$ cat src/rtl/cdma_wr_req_splitter_if.sv
// Request/command/status bundle around the CDMA write request splitter.
// slave: splitter side; master: requester plus write-engine side.
interface cdma_wr_req_splitter_if #(
  parameter int ADDR_BITS = 34,
  parameter int LEN_BITS  = 28
);
  logic                 req_valid;
  logic                 req_ready;
  logic [ADDR_BITS-1:0] req_addr;
  logic [LEN_BITS-1:0]  req_len;
  logic                 req_ctl;
  logic                 req_done;
  logic                 busy;
  logic                 ctrl_valid;
  logic                 stat_ready;
  logic [ADDR_BITS-1:0] ctrl_addr;
  logic [LEN_BITS-1:0]  ctrl_len;
  logic                 ctrl_ctl;
  logic                 stat_done;

  modport slave (
    input  req_valid, req_addr, req_len, req_ctl,
    input  stat_ready, stat_done,
    output req_ready, req_done, busy,
    output ctrl_valid, ctrl_addr, ctrl_len, ctrl_ctl
  );

  modport master (
    output req_valid, req_addr, req_len, req_ctl,
    output stat_ready, stat_done,
    input  req_ready, req_done, busy,
    input  ctrl_valid, ctrl_addr, ctrl_len, ctrl_ctl
  );
endinterface

$ cat src/rtl/cdma_wr_req_splitter.sv
// Splits one aligned write request into chunk-bounded engine commands.
// Ports: aclk, aresetn (async low), bus (slave: req_*, ctrl_*, stat_*).
module cdma_wr_req_splitter #(
  parameter int ADDR_BITS       = 34,
  parameter int LEN_BITS        = 28,
  parameter int DATA_BITS       = 256,
  parameter int CHUNK_BITS      = 12,
  parameter int MAX_OUTSTANDING = 8
) (
  input  logic aclk,
  input  logic aresetn,
  cdma_wr_req_splitter_if.slave bus
);

  localparam int BEAT_BITS = $clog2(DATA_BITS / 8);
  localparam int OW = $clog2(MAX_OUTSTANDING + 1);
  localparam logic [OW-1:0] MAX_O = OW'(MAX_OUTSTANDING);
  localparam logic [LEN_BITS:0] CHUNK =
    (LEN_BITS+1)'(1) << CHUNK_BITS;

  typedef enum logic [1:0] {
    IDLE,
    ISSUE,
    DRAIN
  } state_t;

  state_t               state_q, state_d;
  logic [ADDR_BITS-1:0] addr_q, addr_d;
  logic [LEN_BITS-1:0]  rem_q, rem_d;
  logic                 ctl_q, ctl_d;
  logic                 done_q, done_d;
  logic [OW-1:0]        out_q, out_d;

  logic [LEN_BITS:0]    off;
  logic [LEN_BITS:0]    to_bnd;
  logic [LEN_BITS-1:0]  sub_len;
  logic                 xfer;
  logic                 dec;

  // Offset inside the current chunk; low beat bits are zero by alignment.
  always_comb begin
    off = '0;
    off[CHUNK_BITS-1:BEAT_BITS] = addr_q[CHUNK_BITS-1:BEAT_BITS];
    to_bnd = CHUNK - off;
    sub_len = ({1'b0, rem_q} < to_bnd) ? rem_q
                                       : to_bnd[LEN_BITS-1:0];
  end

  assign bus.ctrl_valid = (state_q == ISSUE) && (out_q < MAX_O);
  assign bus.ctrl_addr  = addr_q;
  assign bus.ctrl_len   = sub_len;
  assign bus.ctrl_ctl   = 1'b1;
  assign bus.req_ready  = (state_q == IDLE);
  assign bus.busy       = (state_q != IDLE);
  assign bus.req_done   = done_q;

  assign xfer = bus.ctrl_valid & bus.stat_ready;
  // Stray completions with nothing outstanding are dropped.
  assign dec  = bus.stat_done & (out_q != '0);

  always_comb begin
    out_d = out_q;
    unique case ({xfer, dec})
      2'b10:   out_d = out_q + OW'(1);
      2'b01:   out_d = out_q - OW'(1);
      default: out_d = out_q;
    endcase
  end

  always_comb begin
    state_d = state_q;
    addr_d  = addr_q;
    rem_d   = rem_q;
    ctl_d   = ctl_q;
    done_d  = 1'b0;
    unique case (state_q)
      IDLE: begin
        if (bus.req_valid) begin
          addr_d  = bus.req_addr;
          rem_d   = bus.req_len;
          ctl_d   = bus.req_ctl;
          state_d = (bus.req_len == '0) ? DRAIN : ISSUE;
        end
      end
      ISSUE: begin
        if (xfer) begin
          addr_d = addr_q + ADDR_BITS'(sub_len);
          rem_d  = rem_q - sub_len;
          if (rem_q == sub_len) state_d = DRAIN;
        end
      end
      DRAIN: begin
        if (out_d == '0) begin
          state_d = IDLE;
          done_d  = ctl_q;
        end
      end
      default: state_d = IDLE;
    endcase
  end

  always_ff @(posedge aclk or negedge aresetn) begin
    if (!aresetn) begin
      state_q <= IDLE;
      addr_q  <= '0;
      rem_q   <= '0;
      ctl_q   <= 1'b0;
      done_q  <= 1'b0;
      out_q   <= '0;
    end else begin
      state_q <= state_d;
      addr_q  <= addr_d;
      rem_q   <= rem_d;
      ctl_q   <= ctl_d;
      done_q  <= done_d;
      out_q   <= out_d;
    end
  end

endmodule

$ cat src/flat_wrapper.sv
// flat-port wrapper written by rule: the top's interface ports become plain ports
module cdma_wr_req_splitter_flat 
#(
  parameter int ADDR_BITS       = 34,
  parameter int LEN_BITS        = 28,
  parameter int DATA_BITS       = 256,
  parameter int CHUNK_BITS      = 12,
  parameter int MAX_OUTSTANDING = 8
)
  (aclk, aresetn, bus_req_valid, bus_req_addr, bus_req_len, bus_req_ctl, bus_stat_ready, bus_stat_done, bus_req_ready, bus_req_done, bus_busy, bus_ctrl_valid, bus_ctrl_addr, bus_ctrl_len, bus_ctrl_ctl);
  cdma_wr_req_splitter_if #(.ADDR_BITS(ADDR_BITS), .LEN_BITS(LEN_BITS)) bus_i ();
  input  logic aclk;
  input  logic aresetn;
  input wire logic [$bits(bus_i.req_valid)-1:0] bus_req_valid;
  input wire logic [$bits(bus_i.req_addr)-1:0] bus_req_addr;
  input wire logic [$bits(bus_i.req_len)-1:0] bus_req_len;
  input wire logic [$bits(bus_i.req_ctl)-1:0] bus_req_ctl;
  input wire logic [$bits(bus_i.stat_ready)-1:0] bus_stat_ready;
  input wire logic [$bits(bus_i.stat_done)-1:0] bus_stat_done;
  output wire logic [$bits(bus_i.req_ready)-1:0] bus_req_ready;
  output wire logic [$bits(bus_i.req_done)-1:0] bus_req_done;
  output wire logic [$bits(bus_i.busy)-1:0] bus_busy;
  output wire logic [$bits(bus_i.ctrl_valid)-1:0] bus_ctrl_valid;
  output wire logic [$bits(bus_i.ctrl_addr)-1:0] bus_ctrl_addr;
  output wire logic [$bits(bus_i.ctrl_len)-1:0] bus_ctrl_len;
  output wire logic [$bits(bus_i.ctrl_ctl)-1:0] bus_ctrl_ctl;
  assign bus_i.req_valid = bus_req_valid;
  assign bus_i.req_addr = bus_req_addr;
  assign bus_i.req_len = bus_req_len;
  assign bus_i.req_ctl = bus_req_ctl;
  assign bus_i.stat_ready = bus_stat_ready;
  assign bus_i.stat_done = bus_stat_done;
  assign bus_req_ready = bus_i.req_ready;
  assign bus_req_done = bus_i.req_done;
  assign bus_busy = bus_i.busy;
  assign bus_ctrl_valid = bus_i.ctrl_valid;
  assign bus_ctrl_addr = bus_i.ctrl_addr;
  assign bus_ctrl_len = bus_i.ctrl_len;
  assign bus_ctrl_ctl = bus_i.ctrl_ctl;
  cdma_wr_req_splitter #(.ADDR_BITS(ADDR_BITS), .LEN_BITS(LEN_BITS), .DATA_BITS(DATA_BITS), .CHUNK_BITS(CHUNK_BITS), .MAX_OUTSTANDING(MAX_OUTSTANDING)) u_core (.aclk(aclk), .aresetn(aresetn), .bus(bus_i));
endmodule
$ cat config.mk
export PLATFORM = asap7
export DESIGN_NAME = cdma_wr_req_splitter_flat
export DESIGN_NICKNAME = d
export VERILOG_FILES = /design/src/rtl/cdma_wr_req_splitter_if.sv /design/src/rtl/cdma_wr_req_splitter.sv /design/src/flat_wrapper.sv
export SDC_FILE = /design/constraint.sdc
export NUM_CORES = 1
export LEC_CHECK = 0
export ABC_AREA = 1
export BUFFER_PORTS_ARGS = -buffer_cell BUFx4_ASAP7_75t_R
export CORE_ASPECT_RATIO = 0.6
export CORE_MARGIN = 1.5
export CORE_UTILIZATION = 35
export CORNER = TC
export DETAILED_ROUTE_END_ITERATION = 6
export GPL_TIMING_DRIVEN = 0
export PLACE_DENSITY = 0.56
export SLEW_MARGIN = 20
export SYNTH_ARGS = -nofsm -noshare
export SYNTH_HDL_FRONTEND = slang
export SYNTH_SLANG_ARGS = --single-unit
export TNS_END_PERCENT = 50
$ cat constraint.sdc
# times in ps, capacitances in fF
create_clock -name aclk -period 580 [get_ports aclk]
set_input_delay 116 -clock aclk [delete_from_list [all_inputs] [get_ports aclk]]
set_output_delay 116 -clock aclk [all_outputs]
set_load 0.5 [all_outputs]
==> results of run 1 <==
-- per-layer routing --
metal	GRT usage (%)	vias to the layer above	share of wire, %
M2	26.8	6305	43
M1	-	4023	-
M7	0	-	0
M5	1.61	0	2.3
M3	17.9	736	43
M6	0	0	0
M4	3.66	107	11
-- worst max-delay path: stages, from the launching register on --
cell         delay (ps)
DFFASRHQNx1          61
BUFx6f               24
NAND2x2              20
BUFx6f               23
NOR3x2               17
AOI21x1              29
BUFx3                26
OAI21x1              12
AOI21x1              26
AOI21x1              27
NAND2x2              21
BUFx6f               23
BUFx12f              18
NOR2x2               10
NAND2x1              17
INVx2                12
FAx1                 40
NOR2x1               28
OAI21x1              27
BUFx3                30
OA21x2               27
AOI21x1              10
OA21x2               22
OAI22x1              11
-- layout make-up --
cell class              count  area [sq um]
plain buffers              66          5.86
multi-input cells         755          86.0
clock buffers              12          2.03
tie cells                  86          3.76
flip-flops and latches     70          26.5
fillers                  1868           187
well taps                 106          3.09
repair buffers            233          23.3
inverters                 150          6.95
clock inverters             4         0.350
-- cell usage in the layout, fill, tap and decap left out, types with 15 or more instances in the layout --
cell type    instances
NOR2x2              19
OA21x2              42
BUFx2               53
INVx1              127
BUFx3               95
OAI21x1            150
NAND3x1             23
AND3x1              30
AO22x1              15
XOR2x2              18
NAND2x2             21
NOR2x1              83
NAND2x1             69
AOI21x1             89
TIEHIx1             71
INVx2               21
OR3x1               18
AND2x2              31
AO21x1              64
DFFASRHQNx1         70
BUFx4              118
BUFx6f              27
TIELOx1             15
-- power breakdown --
part | switching [uW] | internal [uW]
clock | 63.7 | 70.8
combinational | 1100 | 805
sequential | 83.9 | 260
total | 1250 | 1140
-- sequential cells by signal, indices dropped and copies added (netlist names) --
| signal | flops |
|---|---|
| u_core.bus.ctrl_addr | 34 |
| u_core.rem_q | 28 |
| u_core.out_q | 4 |
| u_core.state_q | 2 |
| u_core.bus.req_done | 1 |
| u_core.ctl_q | 1 |
-- through the flow --
stage | util (%) | setup WS, ps | cells | setup TNS [ps]
after global routing | 45.8 | -31.9 | 1482 | -833
after detailed placement | 41.0 | -128 | 1351 | -2671
final | 45.8 | -12.9 | 1482 | -96.1
after floorplan | - | -22.5 | 1127 | -77.9
after CTS | 44.5 | -10.7 | 1446 | -62.6
after global placement | 41.0 | -127 | 1351 | -2733
-- cells by family after synthesis --
group	Yosys count
simple gates	349
other cells	2
buf+inv	216
fa+ha+maj	5
flops	70
compound gates	378
xor+xnor	23
-- repair_timing --
item / CTS / global route
setup buffers: 79 / 36
gates resized for setup: 39 / 28
endpoints found under the setup margin: 65 / 55
cloned: 0 / 0
pin swaps: 73 / 62
-- worst paths after layout --
path                                         start                 endpoint  slack [ps]
max                        u_core.bus.ctrl_addr[6]  u_core.bus.ctrl_addr[8]         -13
min                               u_core.rem_q[20]         u_core.rem_q[20]          63
max reg2reg                u_core.bus.ctrl_addr[6]  u_core.bus.ctrl_addr[8]         -13
min reg2reg                       u_core.rem_q[20]         u_core.rem_q[20]          63
max in group asynchronous                  aresetn          u_core.out_q[0]         436
min in group asynchronous                  aresetn  u_core.bus.ctrl_addr[7]          85
==> results.py, run 1 <==
metrics = {
    "clock_tree": {
        "cts_inserted_buffers": 9,
        "clk_latency_ps": 59,
        "tritoncts": "built",
        "htreeDepth": 3,
        "holdBufCountCts": 0,
        "cts_buffer_depth": 2,
        "clock_sinks": 70,
        "clk_pin_slew_ps": 17,
        "cts_root_buf": "BUFx8",
    },
    "sta": {
        "rsz0062_at_grt": "true",
        "slew_viol_final": 0,
        "period_share_pct": 102,
        "finalSetupViolCount": 25,
        "fmax_mhz": 1690,
        "hold_viol_final": 0,
        "clock_skew_ps": 4.29,
        "fin_ws_ps": -12.9,
        "finalCriticalPeriod_ps": 593,
        "hold_ws_ps": 63.1,
        "relSlewSlack_pct": 33.4,
        "tightestPinTransition_ps": 213,
    },
    "synth": {
        "synth.distinct_cells": 43,
        "synth-compound-area-share_pct": 34.4,
        "syn_area_sq_um": 122,
        "yosysTopAreaCell": "DFFASRHQNx1",
        "netlist_top_cells_area": "DFFASRHQNx1 22%, OAI21x1 14%, AOI21x1 8.5%",
        "ys.flop_type": "DFFASRHQNx1",
        "netlist_instances": 1043,
        "synth-warning-count": 1,
        "synthXorXnorAreaFrac_pct": 3.05,
        "async_flop_share_pct": 100,
        "synth_area_per_cell_sq_um": 0.117,
        "synthAdderAreaFrac_pct": 0.715,
        "synth-seq-cells": 70,
        "ys_top_cells_by_count": "150 x OAI21x1, 142 x INVx1, 93 x NOR2x1, 89 x AOI21x1, 79 x NAND2x1",
        "seq_area_frac_synth_pct": 21.7,
        "synth-simple-area-share_pct": 30.0,
        "yosysMostFrequentCell": "OAI21x1",
        "synth.top_cell.area_share_pct": 21.7,
        "synth_comb_area_leader": "compound AO/OA/AOI/OAI gates",
    },
    "floorplanning": {
        "die_h_microns": 17.5,
        "initial_core_util_pct": 35.5,
        "die-area_sq_um": 474,
        "die_w_microns": 27.1,
        "boundaryPins": 135,
        "core_sq_um": 345,
        "rows": 53,
    },
    "final_layout": {
        "final_net_count": 1442,
        "diodes": 0,
        "drive_gt1_share_pct": 36.3,
        "final_cell_area_sq_um": 158,
        "syn_to_final_growth_pct": 29.1,
    },
    "worst_setup_path": {
        "arrival_ps": 629,
        "cp-end-kind": "flop",
        "path_class": "flop to flop",
        "critPathRequiredTime_ps": 616,
        "start_kind": "flop",
        "r2r_cells": 23,
        "crit_fanout": 4,
    },
    "worst_hold_path": {
        "min_path_type": "flop to flop",
        "hold_depth": 1,
    },
    "run_status": {
        "outcome": "finished, violations left",
        "violations": "negative setup slack",
    },
    "drt": {
        "antenna_left": 0,
        "drc": 0,
        "dr_wl_m3_mm": 1.75,
        "drt_iter0_drc": 194,
        "firstDrtPassIters": 4,
        "wirelength_mm": 4.06,
        "route.vias.total": 11200,
        "m4_length_microns": 461,
        "via_per_inst": 7.54,
        "wl_per_cell_microns": 2.74,
        "wl_m2_mm": 1.75,
    },
    "power_and_ir_drop": {
        "power_uw": 2380,
        "max-vdd-ir-drop_mv": 3.97,
        "p_per_area_mw_per_mm2": 15100,
        "p_leak_uw": 0.128,
    },
    "placement": {
        "io_buffers": 118,
        "gp_congestion": 0.607,
        "dpl.hpwl_mm": 3.15,
        "placed_area_sq_um": 141,
    },
    "grt": {
        "grt_pass1_vias": 9704,
        "grt_max_degree": 71,
        "grt_pass1_wl_mm": 5.90,
        "track_usage_pct": 10.2,
        "overflow": 0,
    },
    "job": {
        "maxCapViolations": 0,
    },
}
Power figures use the tool's default switching activity.
==> run 2, diff against run 1 <==
--- a/config.mk
+++ b/config.mk
@@ -5,7 +5,6 @@
 export SDC_FILE = /design/constraint.sdc
 export NUM_CORES = 1
 export LEC_CHECK = 0
-export ABC_AREA = 1
 export BUFFER_PORTS_ARGS = -buffer_cell BUFx4_ASAP7_75t_R
 export CORE_ASPECT_RATIO = 0.6
 export CORE_MARGIN = 1.5
@@ -13,7 +12,7 @@
 export CORNER = TC
 export DETAILED_ROUTE_END_ITERATION = 6
 export GPL_TIMING_DRIVEN = 0
-export PLACE_DENSITY = 0.56
+export PLACE_DENSITY = 0.55
 export SLEW_MARGIN = 20
 export SYNTH_ARGS = -nofsm -noshare
 export SYNTH_HDL_FRONTEND = slang
==> constraint.sdc (replaced) <==
# times in ps, capacitances in fF
create_clock -name aclk -period 740 [get_ports aclk]
set_input_delay 148 -clock aclk [delete_from_list [all_inputs] [get_ports aclk]]
set_output_delay 148 -clock aclk [all_outputs]
set_load 0.5 [all_outputs]
==> results.py, run 2 <==
metrics = {
    "drt": {
        "drc": 0,
        "route.vias.total": 8947,
        "firstDrtPassIters": 4,
        "drt_iter0_drc": 182,
        "antenna_left": 0,
        "wirelength_mm": 3.31,
        "via_per_inst": 8.28,
        "wl_per_cell_microns": 3.06,
    },
    "sta": {
        "finalSetupViolCount": 0,
        "fmax_mhz": 1400,
        "slew_viol_final": 0,
        "finalCriticalPeriod_ps": 713,
        "relSlewSlack_pct": 29.6,
        "rsz0062_at_grt": "false",
        "tightestPinTransition_ps": 225,
        "fin_ws_ps": 26.6,
        "hold_viol_final": 0,
        "period_share_pct": 96.4,
        "clock_skew_ps": 3.69,
    },
    "floorplanning": {
        "rows": 46,
        "boundaryPins": 135,
        "core_sq_um": 264,
        "die-area_sq_um": 384,
        "die_w_microns": 24.3,
        "initial_core_util_pct": 36.2,
        "die_h_microns": 15.8,
    },
    "power_and_ir_drop": {
        "p_sw_uw": 628,
        "power_uw": 1390,
        "switching_share_pct": 45.3,
        "p_leak_uw": 0.0881,
        "pwr-share-clk_pct": 7.6,
        "max-vdd-ir-drop_mv": 3.18,
        "p_per_area_mw_per_mm2": 11900,
        "p_seq_share_pct": 19.1,
        "internal-power_uw": 758,
        "comb_power_share_pct": 73.3,
    },
    "final_layout": {
        "final_net_count": 1055,
        "fillerInstances": 1448,
        "largest_reg_flops": 34,
        "ff_latch_area_sq_um": 26.5,
        "final_cell_area_sq_um": 116,
        "drive_gt1_share_pct": 39.6,
        "diodes": 0,
        "mostFrequentLayoutCells": "118 x BUFx4, 97 x INVx1, 71 x TIEHIx1",
        "syn_to_final_growth_pct": 21.8,
        "multi_input_area_sq_um": 59.3,
        "utilization_pct": 44.1,
        "mostFrequentLayoutCell": "BUFx4",
    },
    "synth": {
        "synth.distinct_cells": 45,
        "netlist_instances": 771,
        "async_flop_share_pct": 100,
        "synth.top_cell.area_share_pct": 27.8,
        "synth-warning-count": 1,
        "netlist_top_cells_area": "DFFASRHQNx1 28%, OA21x2 5.6%, XNOR2x2 5.0%",
        "syn_area_sq_um": 95.6,
        "synth-seq-cells": 70,
        "seq_area_frac_synth_pct": 27.8,
        "ys_top_cells_by_count": "97 x INVx1, 70 x DFFASRHQNx1, 56 x BUFx2, 52 x OA21x2, 50 x AO21x1",
        "yosysTopAreaCell": "DFFASRHQNx1",
        "yosysMostFrequentCell": "INVx1",
        "synth_area_per_cell_sq_um": 0.124,
        "ys.flop_type": "DFFASRHQNx1",
    },
    "grt": {
        "track_usage_pct": 10.2,
        "grt_pass1_wl_mm": 4.68,
        "grt_max_degree": 71,
        "overflow": 0,
        "grt_pass1_vias": 7318,
    },
    "clock_tree": {
        "clk_pin_slew_ps": 17,
        "cts_inserted_buffers": 9,
        "cts_setup_buffers": 2,
        "cts_root_buf": "BUFx8",
        "cts_buffer_depth": 2,
        "clock_sinks": 70,
        "holdBufCountCts": 0,
        "clk_latency_ps": 57,
        "htreeDepth": 3,
        "tritoncts": "built",
        "cts_resized": 0,
    },
    "placement": {
        "io_buffers": 118,
        "dpl.hpwl_mm": 2.58,
        "gp_congestion": 0.599,
        "place_ws_ps": -46.4,
        "placed_area_sq_um": 114,
    },
    "run_status": {
        "outcome": "finished, final reports clean",
    },
    "worst_setup_path": {
        "crit_fanout": 28,
        "start_kind": "flop",
        "path_cells": "BUFx6f -> AND5x2 -> XNOR2x2 -> AND2x2 -> OR5x1 -> AND3x2 -> BUFx6f -> AND2x2 -> FAx1 -> AO221x1 -> OA21x2 -> AOI211x1 -> AO21x1 -> AOI221x1 -> OA31x2 -> OAI21x1 -> AO21x1 -> OA211x2",
        "max_stage_delay_ps": 61,
        "cp-end-kind": "flop",
        "critPathRequiredTime_ps": 790,
        "arrival_ps": 763,
        "path_class": "flop to flop",
        "cp_slowest_cell": "OR5x1",
    },
    "worst_hold_path": {
        "min_path_type": "flop to flop",
    },
    "job": {
        "maxCapViolations": 0,
    },
}
[run 2: power by group through the flow]
stage	Sequential [uW]	Combinational, uW	Clock [uW]
global placement	266	1000	0
floorplan	254	790	0
detailed placement	266	1000	0
finish	265	1020	106
global route	268	1050	111
CTS	263	1010	107
[run 2: metal layers]
metal,routed length [microns],GRT usage (%),share of wire (%)
M3,1280,15.8,39
M2,1480,28.3,45
M5,92,1.94,2.8
M7,0,0,0
M4,449,4.26,14
M6,2,0,0.060
[run 2: through the flow]
step	cells	setup TNS [ps]	hold WS, ps
floorplan	855	0	56.0
global placement	1065	-217	58.0
detailed placement	1065	-205	58.0
CTS	1081	0	57.7
global route	1081	0	60.9
finish	1081	0	58.1
[run 2: logic make-up after synthesis]
group / share of synthesized area [%]
AND/OR/NAND/NOR: 24.0
XOR/XNOR: 7.55
AO/OA/AOI/OAI: 29.0
other: 0.0915
flip-flops: 27.8
buffers and inverters: 10.1
adder cells (fa/ha/maj): 1.46
[run 2: area by class of cell]
class | count | area share, %
multi-input cells | 535 | 50.9
clock buffers | 14 | 1.98
repair buffers | 120 | 10.5
flip-flops and latches | 70 | 22.8
plain buffers | 65 | 4.53
well taps | 92 | 2.30
inverters | 97 | 3.64
clock inverters | 2 | 0.125
tie cells | 86 | 3.23
[run 2: worst max-delay path, delay by kind of cell (launching register included)]
family                     cells  cell delay [ps]
AOI/OAI and AO/OA              9              277
xor gates and xnor gates       1               52
adders and majority gates      1               34
buffers and inverters          2               56
DFF                            1               59
and+or+nand+nor                5              213
[run 2: worst paths after layout]
kind	startpoint	to	slack, ps	cells after the start
min in group asynchronous	aresetn	u_core.bus.ctrl_addr[32]	113	1
hold reg to reg	u_core.bus.ctrl_addr[1]	u_core.bus.ctrl_addr[1]	58	1
setup / recovery	u_core.bus.ctrl_addr[7]	u_core.bus.ctrl_addr[20]	27	18
hold / removal	u_core.bus.ctrl_addr[1]	u_core.bus.ctrl_addr[1]	58	1
max in group asynchronous	aresetn	u_core.rem_q[21]	558	1
setup reg to reg	u_core.bus.ctrl_addr[7]	u_core.bus.ctrl_addr[20]	27	18
==> run 3, diff against run 2 <==
--- a/config.mk
+++ b/config.mk
@@ -8,11 +8,13 @@
 export BUFFER_PORTS_ARGS = -buffer_cell BUFx4_ASAP7_75t_R
 export CORE_ASPECT_RATIO = 0.6
 export CORE_MARGIN = 1.5
-export CORE_UTILIZATION = 35
+export CORE_UTILIZATION = 60
 export CORNER = TC
+export CTS_BUF_LIST = BUFx4_ASAP7_75t_R
 export DETAILED_ROUTE_END_ITERATION = 6
 export GPL_TIMING_DRIVEN = 0
-export PLACE_DENSITY = 0.55
+export PLACE_DENSITY = 0.85
+export RECOVER_POWER = 100
 export SLEW_MARGIN = 20
 export SYNTH_ARGS = -nofsm -noshare
 export SYNTH_HDL_FRONTEND = slang
==> results.py, run 3 (synthesized netlist as in run 2, its figures left out) <==
metrics = {
    "run_status": {
        "outcome": "finished, violations left",
        "violations": "max-slew violations",
    },
    "worst_setup_path": {
        "path_class": "flop to flop",
        "timing.rr.start": "u_core.bus.ctrl_addr[5]",
        "cp-end-kind": "flop",
        "start_kind": "flop",
        "arrival_ps": 779,
        "critPathRequiredTime_ps": 798,
        "crit_start": "u_core.bus.ctrl_addr[5]",
        "crit_fanout": 28,
        "r2r_setup_slack_ps": 19,
    },
    "grt": {
        "grt_pass1_wl_mm": 4.24,
        "grt_pass1_vias": 7476,
        "grt_max_degree": 71,
        "track_usage_pct": 13.7,
        "overflow": 0,
    },
    "sta": {
        "finalSetupViolCount": 0,
        "fin_ws_ps": 19.3,
        "tightestPinTransition_ps": 340,
        "slew_viol_final": 40,
        "hold_viol_final": 0,
        "fmax_mhz": 1390,
        "rsz0062_at_grt": "false",
        "clock_skew_ps": 5.88,
        "hold_ws_ps": 57.5,
        "period_share_pct": 97.4,
        "relSlewSlack_pct": -6.32,
        "finalCriticalPeriod_ps": 721,
        "totalNegativeSetupSlack_ps": 0,
    },
    "placement": {
        "gp_congestion": 0.667,
        "io_buffers": 118,
        "dpl.hpwl_mm": 2.27,
        "dpl.cell_count": 1043,
        "place_ws_ps": -36.0,
    },
    "final_layout": {
        "final_net_count": 1054,
        "layout.cells.non_filler": 1058,
        "diodes": 0,
        "drive_gt1_share_pct": 39.4,
        "largest_reg_flops": 34,
        "syn_to_final_growth_pct": 19.7,
        "mostFrequentLayoutCells": "127 x BUFx4, 97 x INVx1, 71 x TIEHIx1",
        "fillerInstances": 849,
        "mostFrequentLayoutCell": "BUFx4",
    },
    "drt": {
        "drc": 0,
        "wirelength_mm": 2.87,
        "drt_iter0_drc": 338,
        "dr_wl_m3_mm": 1.13,
        "firstDrtPassIters": 4,
        "wl_m2_microns": 986,
        "wl_per_cell_microns": 2.71,
        "antenna_left": 0,
        "route.vias.total": 8851,
        "m4_length_microns": 666,
        "via_per_inst": 8.37,
    },
    "power_and_ir_drop": {
        "power_uw": 1330,
        "max-vdd-ir-drop_mv": 5.38,
        "p_leak_uw": 0.0854,
        "p_per_area_mw_per_mm2": 11600,
    },
    "clock_tree": {
        "cts_resized": 0,
        "cts_buffer_depth": 2,
        "tritoncts": "built",
        "clk_pin_slew_ps": 26,
        "cts_root_buf": "BUFx4",
        "htreeDepth": 3,
        "clock_sinks": 70,
        "clk_latency_ps": 66,
        "cts_inserted_buffers": 9,
        "holdBufCountCts": 0,
    },
    "floorplanning": {
        "boundaryPins": 135,
        "core_sq_um": 154,
        "die_h_microns": 12.8,
        "die-area_sq_um": 246,
        "rows": 35,
        "initial_core_util_pct": 62.2,
        "die_w_microns": 19.3,
    },
    "worst_hold_path": {
        "worstHoldStart": "u_core.bus.ctrl_addr[1]",
        "min_path_type": "flop to flop",
    },
    "job": {
        "maxCapViolations": 0,
    },
}
-- run 3: repair_timing --
action	4_1_cts	5_1_grt
setup buffers	1	0
endpoints found under the hold margin	0	0
endpoints found under the setup margin	6	0
-- run 3: layout make-up --
class,instances,area [sq um],share of cell area [%]
Inverter,97,4.24,3.71
Timing Repair Buffer,119,12.1,10.6
Multi-Input combinational cell,535,59.2,51.8
Tap cell,70,2.04,1.78
Sequential cell,70,26.5,23.2
Clock buffer,10,1.02,0.892
Clock inverter,6,0.467,0.408
Tie cell,86,3.76,3.29
Buffer,65,4.99,4.36
-- run 3: final timing paths --
check	end	cells past startpoint
worst max register to register	u_core.bus.ctrl_addr[26]	18
min in group asynchronous	u_core.out_q[2]	1
worst max-delay path	u_core.bus.ctrl_addr[26]	18
worst min-delay path	u_core.bus.ctrl_addr[1]	1
max in group asynchronous	u_core.bus.ctrl_addr[7]	1
worst min register to register	u_core.bus.ctrl_addr[1]	1
-- run 3: through the flow --
step | area, sq um | util (%)
after global routing | 114 | 74.5
after detailed placement | 113 | 73.8
after CTS | 115 | 74.7
final | 114 | 74.5
after floorplan | 99.2 | -
after global placement | 113 | 73.8
-- run 3: layer usage --
metal  GRT usage, %  vias to the layer above  share of wire [%]
M7                0                        -                  0
M6                0                        0               0.10
M5             2.09                        4                2.7
M4             7.51                      123                 23
M3             22.2                     1098                 40
M2             36.1                     4549                 34
M1                -                     3077                  -
-- run 3: critical path, cell delays in order, from the launching register on --
cell and delay [ps]:
DFFASRHQNx1 57, BUFx2 36, AND5x2 59, XNOR2x2 51
AND2x2 31, OR5x1 63, AND3x2 32, BUFx6f 31
AND2x2 31, FAx1 38, AO221x1 38, OA21x2 24
AOI211x1 17, AO21x1 29, AOI221x1 31, OA31x2 43
OAI21x1 22, AO32x1 34, AO32x1 33
-- run 3: report_power, final --
group | leakage (uW) | internal [uW] | switching [uW] | total (uW)
clock | 0.00171 | 27.6 | 44.4 | 72.0
combinational | 0.0712 | 492 | 502 | 993
sequential | 0.0126 | 198 | 66.2 | 264
total | 0.0854 | 717 | 612 | 1330
